File: src/rtl/sig_cfg_ctrl_pkg.sv
// sig_cfg_ctrl_pkg
// Shared definitions for the signal-generator configuration controller:
// FSM state encoding, edited-field encoding, default timing parameters,
// and the key-event priority helper.
package sig_cfg_ctrl_pkg;

  // FSM state encoding
  localparam logic [1:0] ST_IDLE    = 2'd0;
  localparam logic [1:0] ST_RUN     = 2'd1;
  localparam logic [1:0] ST_RESTART = 2'd2;

  // Field under edit
  localparam logic [1:0] FIELD_SIG   = 2'd0;
  localparam logic [1:0] FIELD_AMP   = 2'd1;
  localparam logic [1:0] FIELD_FRE   = 2'd2;
  localparam logic [1:0] FIELD_PHASE = 2'd3;

  // Default timing
  localparam logic [19:0] DB_CYCLES_DEFAULT      = 20'd1_000_000;
  localparam logic [3:0]  RESTART_CYCLES_DEFAULT = 4'd2;

  // One-cycle press events after priority resolution (at most one bit set)
  typedef struct packed {
    logic run;
    logic sel;
    logic inc;
  } key_events_t;

  // run beats sel beats inc; losers in the same cycle are dropped
  function automatic key_events_t prioritize(input logic run,
                                             input logic sel,
                                             input logic inc);
    key_events_t e;
    e.run = run;
    e.sel = sel & ~run;
    e.inc = inc & ~run & ~sel;
    return e;
  endfunction

endpackage

File: src/rtl/sig_cfg_ctrl_key_debounce.sv
// key_debounce
// Synchronizes, debounces and edge-detects one active-low raw key.
// Ports:
//   clk   - system clock
//   rst_n - asynchronous active-low reset
//   key   - raw button input, low when pressed
//   press - one-cycle pulse, the cycle after the debounced level falls
module key_debounce
  import sig_cfg_ctrl_pkg::*;
#(
  parameter logic [19:0] DB_CYCLES = DB_CYCLES_DEFAULT
) (
  input  logic clk,
  input  logic rst_n,
  input  logic key,
  output logic press
);

  logic        sync0;
  logic        sync1;
  logic        level;
  logic        level_q;
  logic [19:0] cnt;

  always_ff @(posedge clk or negedge rst_n) begin
    if (!rst_n) begin
      sync0   <= 1'b1;
      sync1   <= 1'b1;
      level   <= 1'b1;
      level_q <= 1'b1;
      cnt     <= 20'd0;
      press   <= 1'b0;
    end else begin
      sync0   <= key;
      sync1   <= sync0;
      level_q <= level;
      // Falling edge of the debounced level only; release makes no event
      press   <= level_q & ~level;
      if (sync1 == level) begin
        cnt <= 20'd0;
      end else if (cnt >= DB_CYCLES - 20'd1) begin
        // DB_CYCLES consecutive disagreeing samples seen, including this one
        level <= sync1;
        cnt   <= 20'd0;
      end else begin
        cnt <= cnt + 20'd1;
      end
    end
  end

endmodule

File: src/rtl/sig_cfg_ctrl.sv
// sig_cfg_ctrl
// Three-button configuration controller for a waveform generator. Keys are
// debounced into press events that edit four 2-bit fields and start/stop the
// generator; editing while running forces a short confirm-low restart.
// Ports:
//   clk, rst_n                  - clock, asynchronous active-low reset
//   key_sel, key_inc, key_run   - raw active-low buttons
//   cnt_sig/amp/fre/phase       - field codes to the generator
//   confirm                     - generator run enable
//   field_sel                   - field under edit
//   running                     - high whenever the FSM is not IDLE
//   fsm_state                   - current FSM state, for observation
module sig_cfg_ctrl
  import sig_cfg_ctrl_pkg::*;
#(
  parameter logic [19:0] DB_CYCLES      = DB_CYCLES_DEFAULT,
  parameter logic [3:0]  RESTART_CYCLES = RESTART_CYCLES_DEFAULT
) (
  input  logic       clk,
  input  logic       rst_n,
  input  logic       key_sel,
  input  logic       key_inc,
  input  logic       key_run,
  output logic [1:0] cnt_sig,
  output logic [1:0] cnt_amp,
  output logic [1:0] cnt_fre,
  output logic [1:0] cnt_phase,
  output logic       confirm,
  output logic [1:0] field_sel,
  output logic       running,
  output logic [1:0] fsm_state
);

  logic press_sel;
  logic press_inc;
  logic press_run;

  key_debounce #(.DB_CYCLES(DB_CYCLES)) u_db_sel (
    .clk   (clk),
    .rst_n (rst_n),
    .key   (key_sel),
    .press (press_sel)
  );

  key_debounce #(.DB_CYCLES(DB_CYCLES)) u_db_inc (
    .clk   (clk),
    .rst_n (rst_n),
    .key   (key_inc),
    .press (press_inc)
  );

  key_debounce #(.DB_CYCLES(DB_CYCLES)) u_db_run (
    .clk   (clk),
    .rst_n (rst_n),
    .key   (key_run),
    .press (press_run)
  );

  key_events_t ev;
  assign ev = prioritize(press_run, press_sel, press_inc);

  logic [1:0] state;
  logic [1:0] state_nxt;
  logic [3:0] rcnt;
  logic [3:0] rcnt_nxt;

  assign fsm_state = state;

  always_comb begin
    state_nxt = state;
    rcnt_nxt  = rcnt;
    case (state)
      ST_IDLE: begin
        if (ev.run) state_nxt = ST_RUN;
      end
      ST_RUN: begin
        if (ev.run) begin
          state_nxt = ST_IDLE;
        end else if (ev.inc) begin
          state_nxt = ST_RESTART;
          rcnt_nxt  = 4'd0;
        end
      end
      ST_RESTART: begin
        if (ev.run) begin
          state_nxt = ST_IDLE;
          rcnt_nxt  = 4'd0;
        end else if (ev.inc) begin
          // Another edit restarts the low window from the beginning
          rcnt_nxt = 4'd0;
        end else if (rcnt >= RESTART_CYCLES - 4'd1) begin
          state_nxt = ST_RUN;
          rcnt_nxt  = 4'd0;
        end else begin
          rcnt_nxt = rcnt + 4'd1;
        end
      end
      default: begin
        state_nxt = ST_IDLE;
        rcnt_nxt  = 4'd0;
      end
    endcase
  end

  // confirm/running are registered from the next state so they change on the
  // same edge as the state itself
  always_ff @(posedge clk or negedge rst_n) begin
    if (!rst_n) begin
      state   <= ST_IDLE;
      rcnt    <= 4'd0;
      confirm <= 1'b0;
      running <= 1'b0;
    end else begin
      state   <= state_nxt;
      rcnt    <= rcnt_nxt;
      confirm <= (state_nxt == ST_RUN);
      running <= (state_nxt != ST_IDLE);
    end
  end

  always_ff @(posedge clk or negedge rst_n) begin
    if (!rst_n) begin
      field_sel <= FIELD_SIG;
      cnt_sig   <= 2'd0;
      cnt_amp   <= 2'd0;
      cnt_fre   <= 2'd0;
      cnt_phase <= 2'd0;
    end else begin
      if (ev.sel) field_sel <= field_sel + 2'd1;
      if (ev.inc) begin
        case (field_sel)
          FIELD_SIG:   cnt_sig   <= cnt_sig + 2'd1;
          FIELD_AMP:   cnt_amp   <= cnt_amp + 2'd1;
          FIELD_FRE:   cnt_fre   <= cnt_fre + 2'd1;
          default:     cnt_phase <= cnt_phase + 2'd1;
        endcase
      end
    end
  end

endmodule
File: config.mk
export PLATFORM = ihp-sg13g2
export DESIGN_NAME = sig_cfg_ctrl
export DESIGN_NICKNAME = d
export VERILOG_FILES = /design/src/rtl/sig_cfg_ctrl_pkg.sv /design/src/rtl/sig_cfg_ctrl_key_debounce.sv /design/src/rtl/sig_cfg_ctrl.sv
export SDC_FILE = /design/constraint.sdc
export NUM_CORES = 1
export LEC_CHECK = 0
export ABC_AREA = 1
export BUFFER_PORTS_ARGS = -buffer_cell sg13g2_buf_2
export CAP_MARGIN = 15
export CELL_PAD_IN_SITES_DETAIL_PLACEMENT = 0
export CELL_PAD_IN_SITES_GLOBAL_PLACEMENT = 1
export CORE_MARGIN = 20
export CORE_UTILIZATION = 45
export CTS_BUF_LIST = sg13g2_buf_4
export DETAILED_ROUTE_END_ITERATION = 10
export GPL_ROUTABILITY_DRIVEN = 1
export PLACE_DENSITY_LB_ADDON = 0.1
export SLEW_MARGIN = 30
export SYNTH_ARGS = -nofsm -noshare
export SYNTH_HDL_FRONTEND = slang
export SYNTH_HIERARCHICAL = 1
export SYNTH_SLANG_ARGS = --single-unit
File: constraint.sdc
create_clock -name clk -period 1.6 [get_ports clk]
set_clock_uncertainty 0.05 [all_clocks]
set_input_delay 0.32 -clock clk [delete_from_list [all_inputs] [get_ports clk]]
set_output_delay 0.32 -clock clk [all_outputs]
set_load 0.05 [all_outputs]
# After elaboration in Yosys (flattened, before gate mapping)
# Cells that the tools add are included.
# Widths: inputs -> output; s select.
# word_totals
reg_bits	93
in_bits	5
elab_cells	97
# classes
n_addsub	9
n_lt_le_gt_ge	4
eq_ne	10
mux	19
bitwise_logic	16
n_reduce_logical	12
# ops
operator	count
$mux 20	6
$add 20x1->20 const B	3
$ge 20x20->1 const B	3
$mux 4	5
$reduce_and 2->1	7
$mux 2	6
$pmux 4 s3	1
$add 2x1->2 const B	5
$not 1->1	10
$and 1x1->1	6
$eq 2x1->1 const B	3
$pmux 2 s3	1
$add 4x1->4 const B	1
$eq 2x2->1 const B	2
$ge 4x1->1 const B	1
$logic_not 2->1	2
$ne 2x2->1 const B	2
$eq 1x1->1	3
$reduce_and 3->1	1
$reduce_or 3->1	1
$reduce_bool 2->1	1

# Depth between registers and ports, before layout
# Gate-level depths: netlist (run 1).
# logic_depth
ltp_word	7
ltp_mapped	13

# Cells and area by module
# Netlist (run 1), hierarchy kept.
# by_module_without_submodules
module	instances	cells_each	area_each_um2
key_debounce	3	124	2050.3
sig_cfg_ctrl	1	73	1221.1

# Worst setup path before layout (run 1)
# No wires, ideal clock.
# synth_path
path_type	flip-flop to flip-flop
startpoint	register u_db_inc.cnt[0]
endpoint	register u_db_inc.cnt[17]
arrival_time_ns	1.258
path_slack_ns	0.173
stages_incl_launch_ff	11
path_buffers	0
path_cell_list	dfrbpq_1 nand2_2 nor3_2 nand4_1 nor3_2 nand3_1 nor3_2 nand3_1 nor3_1 nor2b_1 nor2_2
# synth_via
elab_chain_cells	3
elab_cells_between_ends	4
# synth_rtl
item	line_no	source
start: declaration	sig_cfg_ctrl_key_debounce.sv:23	logic [19:0] cnt;
start signal: assignment	sig_cfg_ctrl_key_debounce.sv:46	cnt <= cnt + 20'd1;
$add 20x1->20 or $ge 20x20->1 (tied branches)	sig_cfg_ctrl_key_debounce.sv:46, sig_cfg_ctrl_key_debounce.sv:41	
$mux 20 (*)	sig_cfg_ctrl_key_debounce.sv:41	end else if (cnt >= DB_CYCLES - 20'd1) begin
$mux 20 (*)	sig_cfg_ctrl_key_debounce.sv:39	if (sync1 == level) begin
# Every way passes the cells marked *; elsewhere a longest branch is shown, timed or not.
# A chain may end at the register's enable or synchronous reset.

# Final worst setup path (run 1)
# layout_path
startpoint	register u_db_run.cnt[0]
endpoint	register u_db_run.cnt[17]
# layout_via
elab_chain_cells	3
elab_cells_between_ends	4
# layout_rtl
item	line_no
start: declaration	sig_cfg_ctrl_key_debounce.sv:23
start signal: assignment	sig_cfg_ctrl_key_debounce.sv:46
$add 20x1->20 or $ge 20x20->1 (tied branches)	sig_cfg_ctrl_key_debounce.sv:46, sig_cfg_ctrl_key_debounce.sv:41
$mux 20 (*)	sig_cfg_ctrl_key_debounce.sv:41
$mux 20 (*)	sig_cfg_ctrl_key_debounce.sv:39
# Marked as above.

==> results.py, run 1 <==
metrics = {
    "outcome": {
        "outcome": "finished with violations",
        "violations": "fanout limit, setup timing",
    },
    "cts": {
        "cts.sink_count": 89,
        "numCtsBuffers": 17,
        "ctsLongestPathBuffers": 2,
        "cts_tree": "done",
        "clock_latency_ns": 0.29,
        "h-tree-depth": 4,
        "postCtsHoldBufs": 0,
        "clk_pin_slew_worst_paths_ns": 0.05,
        "cts_root_buf": "buf_4",
    },
    "drt": {
        "ant_nets": 0,
        "remaining_drc_errors": 0,
        "routed_via_density": 5.61,
        "first_pass_iters": 4,
        "dr.first_iter.drc_count": 118,
        "routed_wl_um": 10800,
        "wl_per_cell_um": 19.3,
        "via_count": 3138,
    },
    "placement": {
        "pre_cts_ws_ns": 0.0508,
        "dpl.cell_count": 498,
        "hpwl_um": 7290,
        "placed_cell_area_mm2": 0.00784,
        "gp_congestion": 0.472,
        "port_buffers": 18,
    },
    "floorplanning": {
        "initial_core_util_pct": 46.3,
        "num_io_pins": 19,
        "tap_cells": 0,
        "row_count": 33,
        "fp.dieW_um": 168,
        "coreArea_mm2": 0.0159,
        "die_h_um": 168,
        "die_area_mm2": 0.0282,
    },
    "final_layout": {
        "drive_above_1_share_pct": 18.8,
        "fin_nets": 559,
        "syn_to_final_growth_pct": 16.0,
        "diodes": 0,
        "fin_area_mm2": 0.00855,
        "fin_cells": 559,
    },
    "pwr": {
        "p_leak_nw": 498,
        "p_per_area_mw_per_mm2": 470,
        "ir_worst_vdd_mv": 6.04,
    },
    "timing": {
        "rsz0062_at_grt": "yes",
        "worst_slew_pin_slew_ns": 0.220,
        "timing.final.ws_setup_ns": -0.0534,
        "finalSetupViolCount": 4,
        "maxSlewViolCount": 0,
        "relSlewSlack_pct": 91.2,
        "fanout_violations": 1,
        "finalHoldViolCount": 0,
        "min_period_ns": 1.65,
        "fin_crit_sh_pct": 103,
        "final.setup.tns_ns": -0.104,
        "max_freq_mhz": 605,
    },
    "min_path": {
        "hold_start": "key_inc",
        "min_delay_path_depth": 2,
        "hp-class": "input pin to flop",
        "min_to": "u_db_inc/sync0",
    },
    "yosys": {
        "ys_types": 23,
        "yosys_warnings": 6,
        "synth_area_mm2": 0.00737,
        "synth.yosys.seq_area_share_pct": 59.1,
        "avgSynthCellArea_um2": 16.6,
        "synth-seq-cells": 89,
        "synth_fp_nets": 450,
        "netlist_instances": 445,
    },
    "critical_path": {
        "slowest_stage": "dfrbpq_2",
        "rr_worst_depth": 11,
        "critPathMaxFanout": 4,
        "worstSetupPathType": "flop to flop",
        "ff2ff_setup_slack_ns": -0.05,
        "timing.rr.start": "u_db_run/cnt[0]",
        "setup.worst_path.start_class": "flop",
        "required_ns": 1.72,
        "cpPeakStageDelay_ns": 0.20,
        "path_common_cell": "nor3_2",
        "path_cells": "nand2_2 > nor3_2 > nand4_1 > nor3_2 > nand3_1 > nor3_2 > nand3_1 > buf_1 > nor3_2 > nor2b_1 > nor2_2",
        "r2r_end": "u_db_run/cnt[17]",
        "worstPathArrival_ns": 1.77,
        "end_kind": "flop",
    },
    "global_route": {
        "grt_util_metal4_pct": 0,
        "grt-busiest-layer": "Metal2",
        "grt_use_metal2_pct": 13.0,
        "grt_pass1_vias": 3053,
        "grt_overflow": 0,
        "grt.metal3_usage_pct": 8.12,
        "grt_pass1_wl_um": 17100,
        "grt_max_degree": 17,
        "track_usage_pct": 5.14,
        "antenna_found_initial": 0,
    },
    "run": {
        "drv_cap": 0,
    },
}
==> critical path: cells and delay by family (launching register included) <==
kind | cells | cell delay (ns)
buffers and inverters | 1 | 0.13
DFF | 1 | 0.20
and+or+nand+nor | 10 | 1.16
==> cell usage after synthesis <==
| cell type | n | area (um^2) |
|---|---|---|
| dfrbpq_1 | 89 | 4360 |
| nand2_2 | 4 | 43.5 |
| nor2b_1 | 12 | 109 |
| nor2_2 | 8 | 87.1 |
| a21oi_1 | 16 | 145 |
| mux2_1 | 3 | 54.4 |
| nor3_1 | 54 | 490 |
| nand3b_1 | 1 | 12.7 |
| o21ai_1 | 1 | 9.07 |
| buf_1 | 1 | 7.26 |
| buf_2 | 3 | 27.2 |
| nand4_1 | 17 | 185 |
| xnor2_1 | 11 | 160 |
| nor4_1 | 6 | 65.3 |
| nand2_1 | 45 | 327 |
| nand3_1 | 9 | 81.6 |
| nor3_2 | 12 | 196 |
| inv_2 | 3 | 21.8 |
| nor2_1 | 67 | 486 |
| inv_1 | 74 | 403 |
| nand2b_1 | 4 | 36.3 |
| inv_4 | 2 | 21.8 |
| xor2_1 | 3 | 43.5 |
==> metrics by stage <==
step | hold WS (ns) | utilization [%] | power [mW]
floorplan | 0.134 | - | 3.09
global placement | 0.139 | 49.2 | 3.15
detailed placement | 0.138 | 49.2 | 3.16
CTS | 0.0716 | 51.0 | 4.04
global route | 0.0488 | 53.7 | 4.14
finish | 0.0859 | 53.7 | 4.02
==> worst max-delay path by stage <==
stage / startpoint / to / depth (start not counted) / slack (ns)
floorplan: u_db_inc/cnt[0] / u_db_inc/cnt[17] / 10 / 0.17
global placement: u_db_sel/cnt[0] / u_db_sel/cnt[17] / 10 / 0.08
detailed placement: u_db_run/cnt[0] / u_db_run/cnt[18] / 10 / 0.05
CTS: u_db_run/cnt[0] / u_db_run/cnt[18] / 10 / 0.03
global route: u_db_run/cnt[0] / u_db_run/cnt[17] / 11 / -0.19
finish: u_db_run/cnt[0] / u_db_run/cnt[17] / 11 / -0.05
==> registers in the layout (all words and copies together) (netlist names), 2 cells and up <==
signal,flops
cnt_amp,2
cnt_sig,2
u_db_sel/cnt,20
field_sel,2
u_db_run/cnt,20
cnt_phase,2
cnt_fre,2
fsm_state,2
u_db_inc/cnt,20
==> area by class of cell <==
type | instances | area, um^2
Clock inverter | 7 | 38.1
Timing Repair Buffer | 94 | 809
Inverter | 79 | 463
Sequential cell | 89 | 4370
Fill cell | 882 | 7380
Clock buffer | 17 | 247
Multi-Input combinational cell | 273 | 2620
==> per-layer routing <==
| metal | vias to the layer above | wire length, um |
|---|---|---|
| Metal5 | - | 0 |
| Metal4 | 0 | 126 |
| Metal3 | 37 | 4590 |
| Metal2 | 1370 | 6070 |
| Metal1 | 1731 | - |
==> what timing repair did <==
action                     CTS  global route
resized for setup            0            31
hold endpoints to repair     0             0
setup buffers                0            37
setup endpoints to repair    0            29
==> placed cells by master, fill, tap and decap left out, types with 5 or more instances in the layout <==
master and instances:
dfrbpq_2 7, nor3_1 45, buf_2 26, inv_1 74, nand3_1 9, nand2_1 45
nor3_2 21, buf_1 62, nor2_2 9, nor2_1 66, nand4_1 17, xnor2_1 11
nor2b_1 12, a21oi_1 14, nor4_1 5, inv_2 9, buf_4 19, dfrbpq_1 82
==> cell families (layout without fill, tap and decap cells) <==
logic type,count (synthesis),count (layout),share of synthesized area (%)
simple gates,239,239,28.7
mux,3,3,0.738
buf+inv,83,197,6.52
xor+xnor,14,14,2.76
flops,89,89,59.1
compound gates,17,17,2.09
==> where the power goes <==
part	internal [mW]	switching, mW
combinational	0.0350	0.0629
sequential	3.02	0.00825
clock	0.401	0.490
total	3.45	0.561
(Power assumes the default switching activity.)
==> run 2, diff against run 1 <==
--- a/config.mk
+++ b/config.mk
@@ -16,6 +16,7 @@
 export DETAILED_ROUTE_END_ITERATION = 10
 export GPL_ROUTABILITY_DRIVEN = 1
 export PLACE_DENSITY_LB_ADDON = 0.1
+export REMOVE_ABC_BUFFERS = 1
 export SLEW_MARGIN = 30
 export SYNTH_ARGS = -nofsm -noshare
 export SYNTH_HDL_FRONTEND = slang
==> results.py, run 2 (synthesis results as in run 1) <==
metrics = {
    "outcome": {
        "outcome": "finished with violations",
        "violations": "fanout limit",
    },
    "critical_path": {
        "setup.worst_path.start_class": "flop",
        "required_ns": 1.72,
        "ff2ff_setup_slack_ns": 0.1,
        "cpLargestDelayFamily": "simple AND/OR/NAND/NOR gates",
        "timing.rr.start": "u_db_run/cnt[1]",
        "cp_num_buf_inv": 1,
        "rr_worst_depth": 10,
        "critPathLaunch": "u_db_run/cnt[1]",
        "critPathMaxFanout": 5,
        "cpPeakStageDelay_ns": 0.21,
        "cp.depth": 10,
        "worstPathArrival_ns": 1.62,
        "path_cells": "nand2_2 > nor3_2 > nand4_1 > nor3_2 > nand4_1 > nor3_2 > buf_1 > nand4_1 > nand2_1 > nor2_2",
        "slowest_stage": "nor3_2",
        "end_kind": "flop",
        "worstSetupPathType": "flop to flop",
    },
    "final_layout": {
        "mostFrequentLayoutCells": "dfrbpq_1, inv_1, nor2_1, nor3_1, buf_1",
        "fin_cells": 544,
        "layout_commonest_cell": "dfrbpq_1",
        "utilization_pct": 52.5,
        "diodes": 0,
        "syn_to_final_growth_pct": 13.4,
        "reg_top3": "u_db_inc/cnt (20), u_db_run/cnt (20), u_db_sel/cnt (20)",
        "fin_nets": 544,
        "drive_above_1_share_pct": 16.2,
        "fillCellCount": 924,
        "fin_area_mm2": 0.00836,
    },
    "cts": {
        "clk_pin_slew_worst_paths_ns": 0.05,
        "cts.sink_count": 89,
        "clock_latency_ns": 0.28,
        "cts_root_buf": "buf_4",
        "cts_tree": "done",
        "h-tree-depth": 4,
        "postCtsHoldBufs": 0,
        "ctsLongestPathBuffers": 2,
        "numCtsBuffers": 17,
    },
    "timing": {
        "worst_slew_pin_slew_ns": 0.230,
        "maxSlewViolCount": 0,
        "timing.final.ws_setup_ns": 0.0991,
        "min_period_ns": 1.50,
        "max_freq_mhz": 666,
        "relSlewSlack_pct": 90.8,
        "hold_ws_ns": 0.0969,
        "finalSetupViolCount": 0,
        "finalHoldViolCount": 0,
        "final.setup.tns_ns": 0,
        "fanout_violations": 1,
        "fin_crit_sh_pct": 93.8,
        "rsz0062_at_grt": "yes",
    },
    "pwr": {
        "power_mw": 4.00,
        "ir_worst_vdd_mv": 4.80,
        "power_switching_mw": 0.545,
        "swShare_pct": 13.6,
        "p_leak_nw": 502,
        "p_per_area_mw_per_mm2": 478,
        "p_clk_share_pct": 21.9,
        "p_int_mw": 3.45,
        "seq_power_share_pct": 75.7,
        "pwr-share-comb_pct": 2.4,
    },
    "drt": {
        "remaining_drc_errors": 0,
        "wl_metal3_um": 4420,
        "ant_nets": 0,
        "routed_wl_um": 10200,
        "dr.first_iter.drc_count": 91,
        "wl_metal2_um": 5760,
        "routed_via_density": 5.53,
        "wl_metal4_um": 22,
        "via_count": 3010,
        "wl_per_cell_um": 18.8,
        "first_pass_iters": 4,
    },
    "placement": {
        "placed_cell_area_mm2": 0.00788,
        "port_buffers": 18,
        "dpl.cell_count": 502,
        "pre_cts_ws_ns": 0.0204,
        "gp_congestion": 0.485,
        "hpwl_um": 7510,
    },
    "floorplanning": {
        "fp.dieW_um": 168,
        "die_h_um": 168,
        "num_io_pins": 19,
        "row_count": 33,
        "coreArea_mm2": 0.0159,
        "tap_cells": 0,
        "die_area_mm2": 0.0282,
        "initial_core_util_pct": 46.3,
    },
    "global_route": {
        "antenna_found_initial": 0,
        "grt_overflow": 0,
        "grt_pass1_wl_um": 17200,
        "track_usage_pct": 5.12,
        "grt_pass1_vias": 3102,
        "grt_max_degree": 17,
    },
    "run": {
        "drv_cap": 0,
    },
    "min_path": {
        "hp-class": "input pin to flop",
        "hold_start": "key_sel",
        "min_delay_path_depth": 2,
    },
}
-- run 2: changes by cell type in the layout (fill, tap and decap cells not counted), sizes merged --
cell	before	now
buf	111	96
-- run 2: worst paths after layout --
kind	end
max in group asynchronous	u_db_inc/cnt[0]
max	u_db_run/cnt[17]
min reg2reg	u_db_inc/sync1
min in group asynchronous	u_db_run/cnt[9]
min	u_db_sel/sync0
max reg2reg	u_db_run/cnt[17]
-- run 2: power by group through the flow --
stage	combinational, mW	clock, mW	sequential, mW
floorplan	0.0280	0	3.06
global placement	0.0934	0	3.06
detailed placement	0.0943	0	3.06
CTS	0.0947	0.913	3.02
global route	0.107	1.00	3.02
finish	0.0940	0.877	3.03
-- run 2: worst reg2reg max path, stage by stage, from the launching register on --
cell	delay (ns)
dfrbpq_1	0.20
nand2_2	0.08
nor3_2	0.08
nand4_1	0.16
nor3_2	0.14
nand4_1	0.19
nor3_2	0.21
buf_1	0.11
nand4_1	0.09
nand2_1	0.06
nor2_2	0.04
-- run 2: area by class of cell --
| class | instances | area [um^2] | area share (%) |
|---|---|---|---|
| clock buffer | 17 | 247 | 2.95 |
| clock inverter | 7 | 38.1 | 0.456 |
| inverter | 79 | 448 | 5.36 |
| multi-input combinational | 273 | 2560 | 30.7 |
| sequential | 89 | 4370 | 52.2 |
| timing repair buffer | 79 | 699 | 8.35 |
-- run 2: what timing repair did --
item,CTS,global route
resized for setup,0,10
endpoints found under the setup margin,0,39
setup buffers,0,18
-- run 2: per-layer routing --
| metal | vias up | track usage [%] | share of wire (%) |
|---|---|---|---|
| Metal1 | 1699 | - | - |
| Metal2 | 1304 | 12.7 | 56 |
| Metal3 | 7 | 8.29 | 43 |
| Metal4 | 0 | 0 | 0.22 |
| Metal5 | - | 0 | 0 |
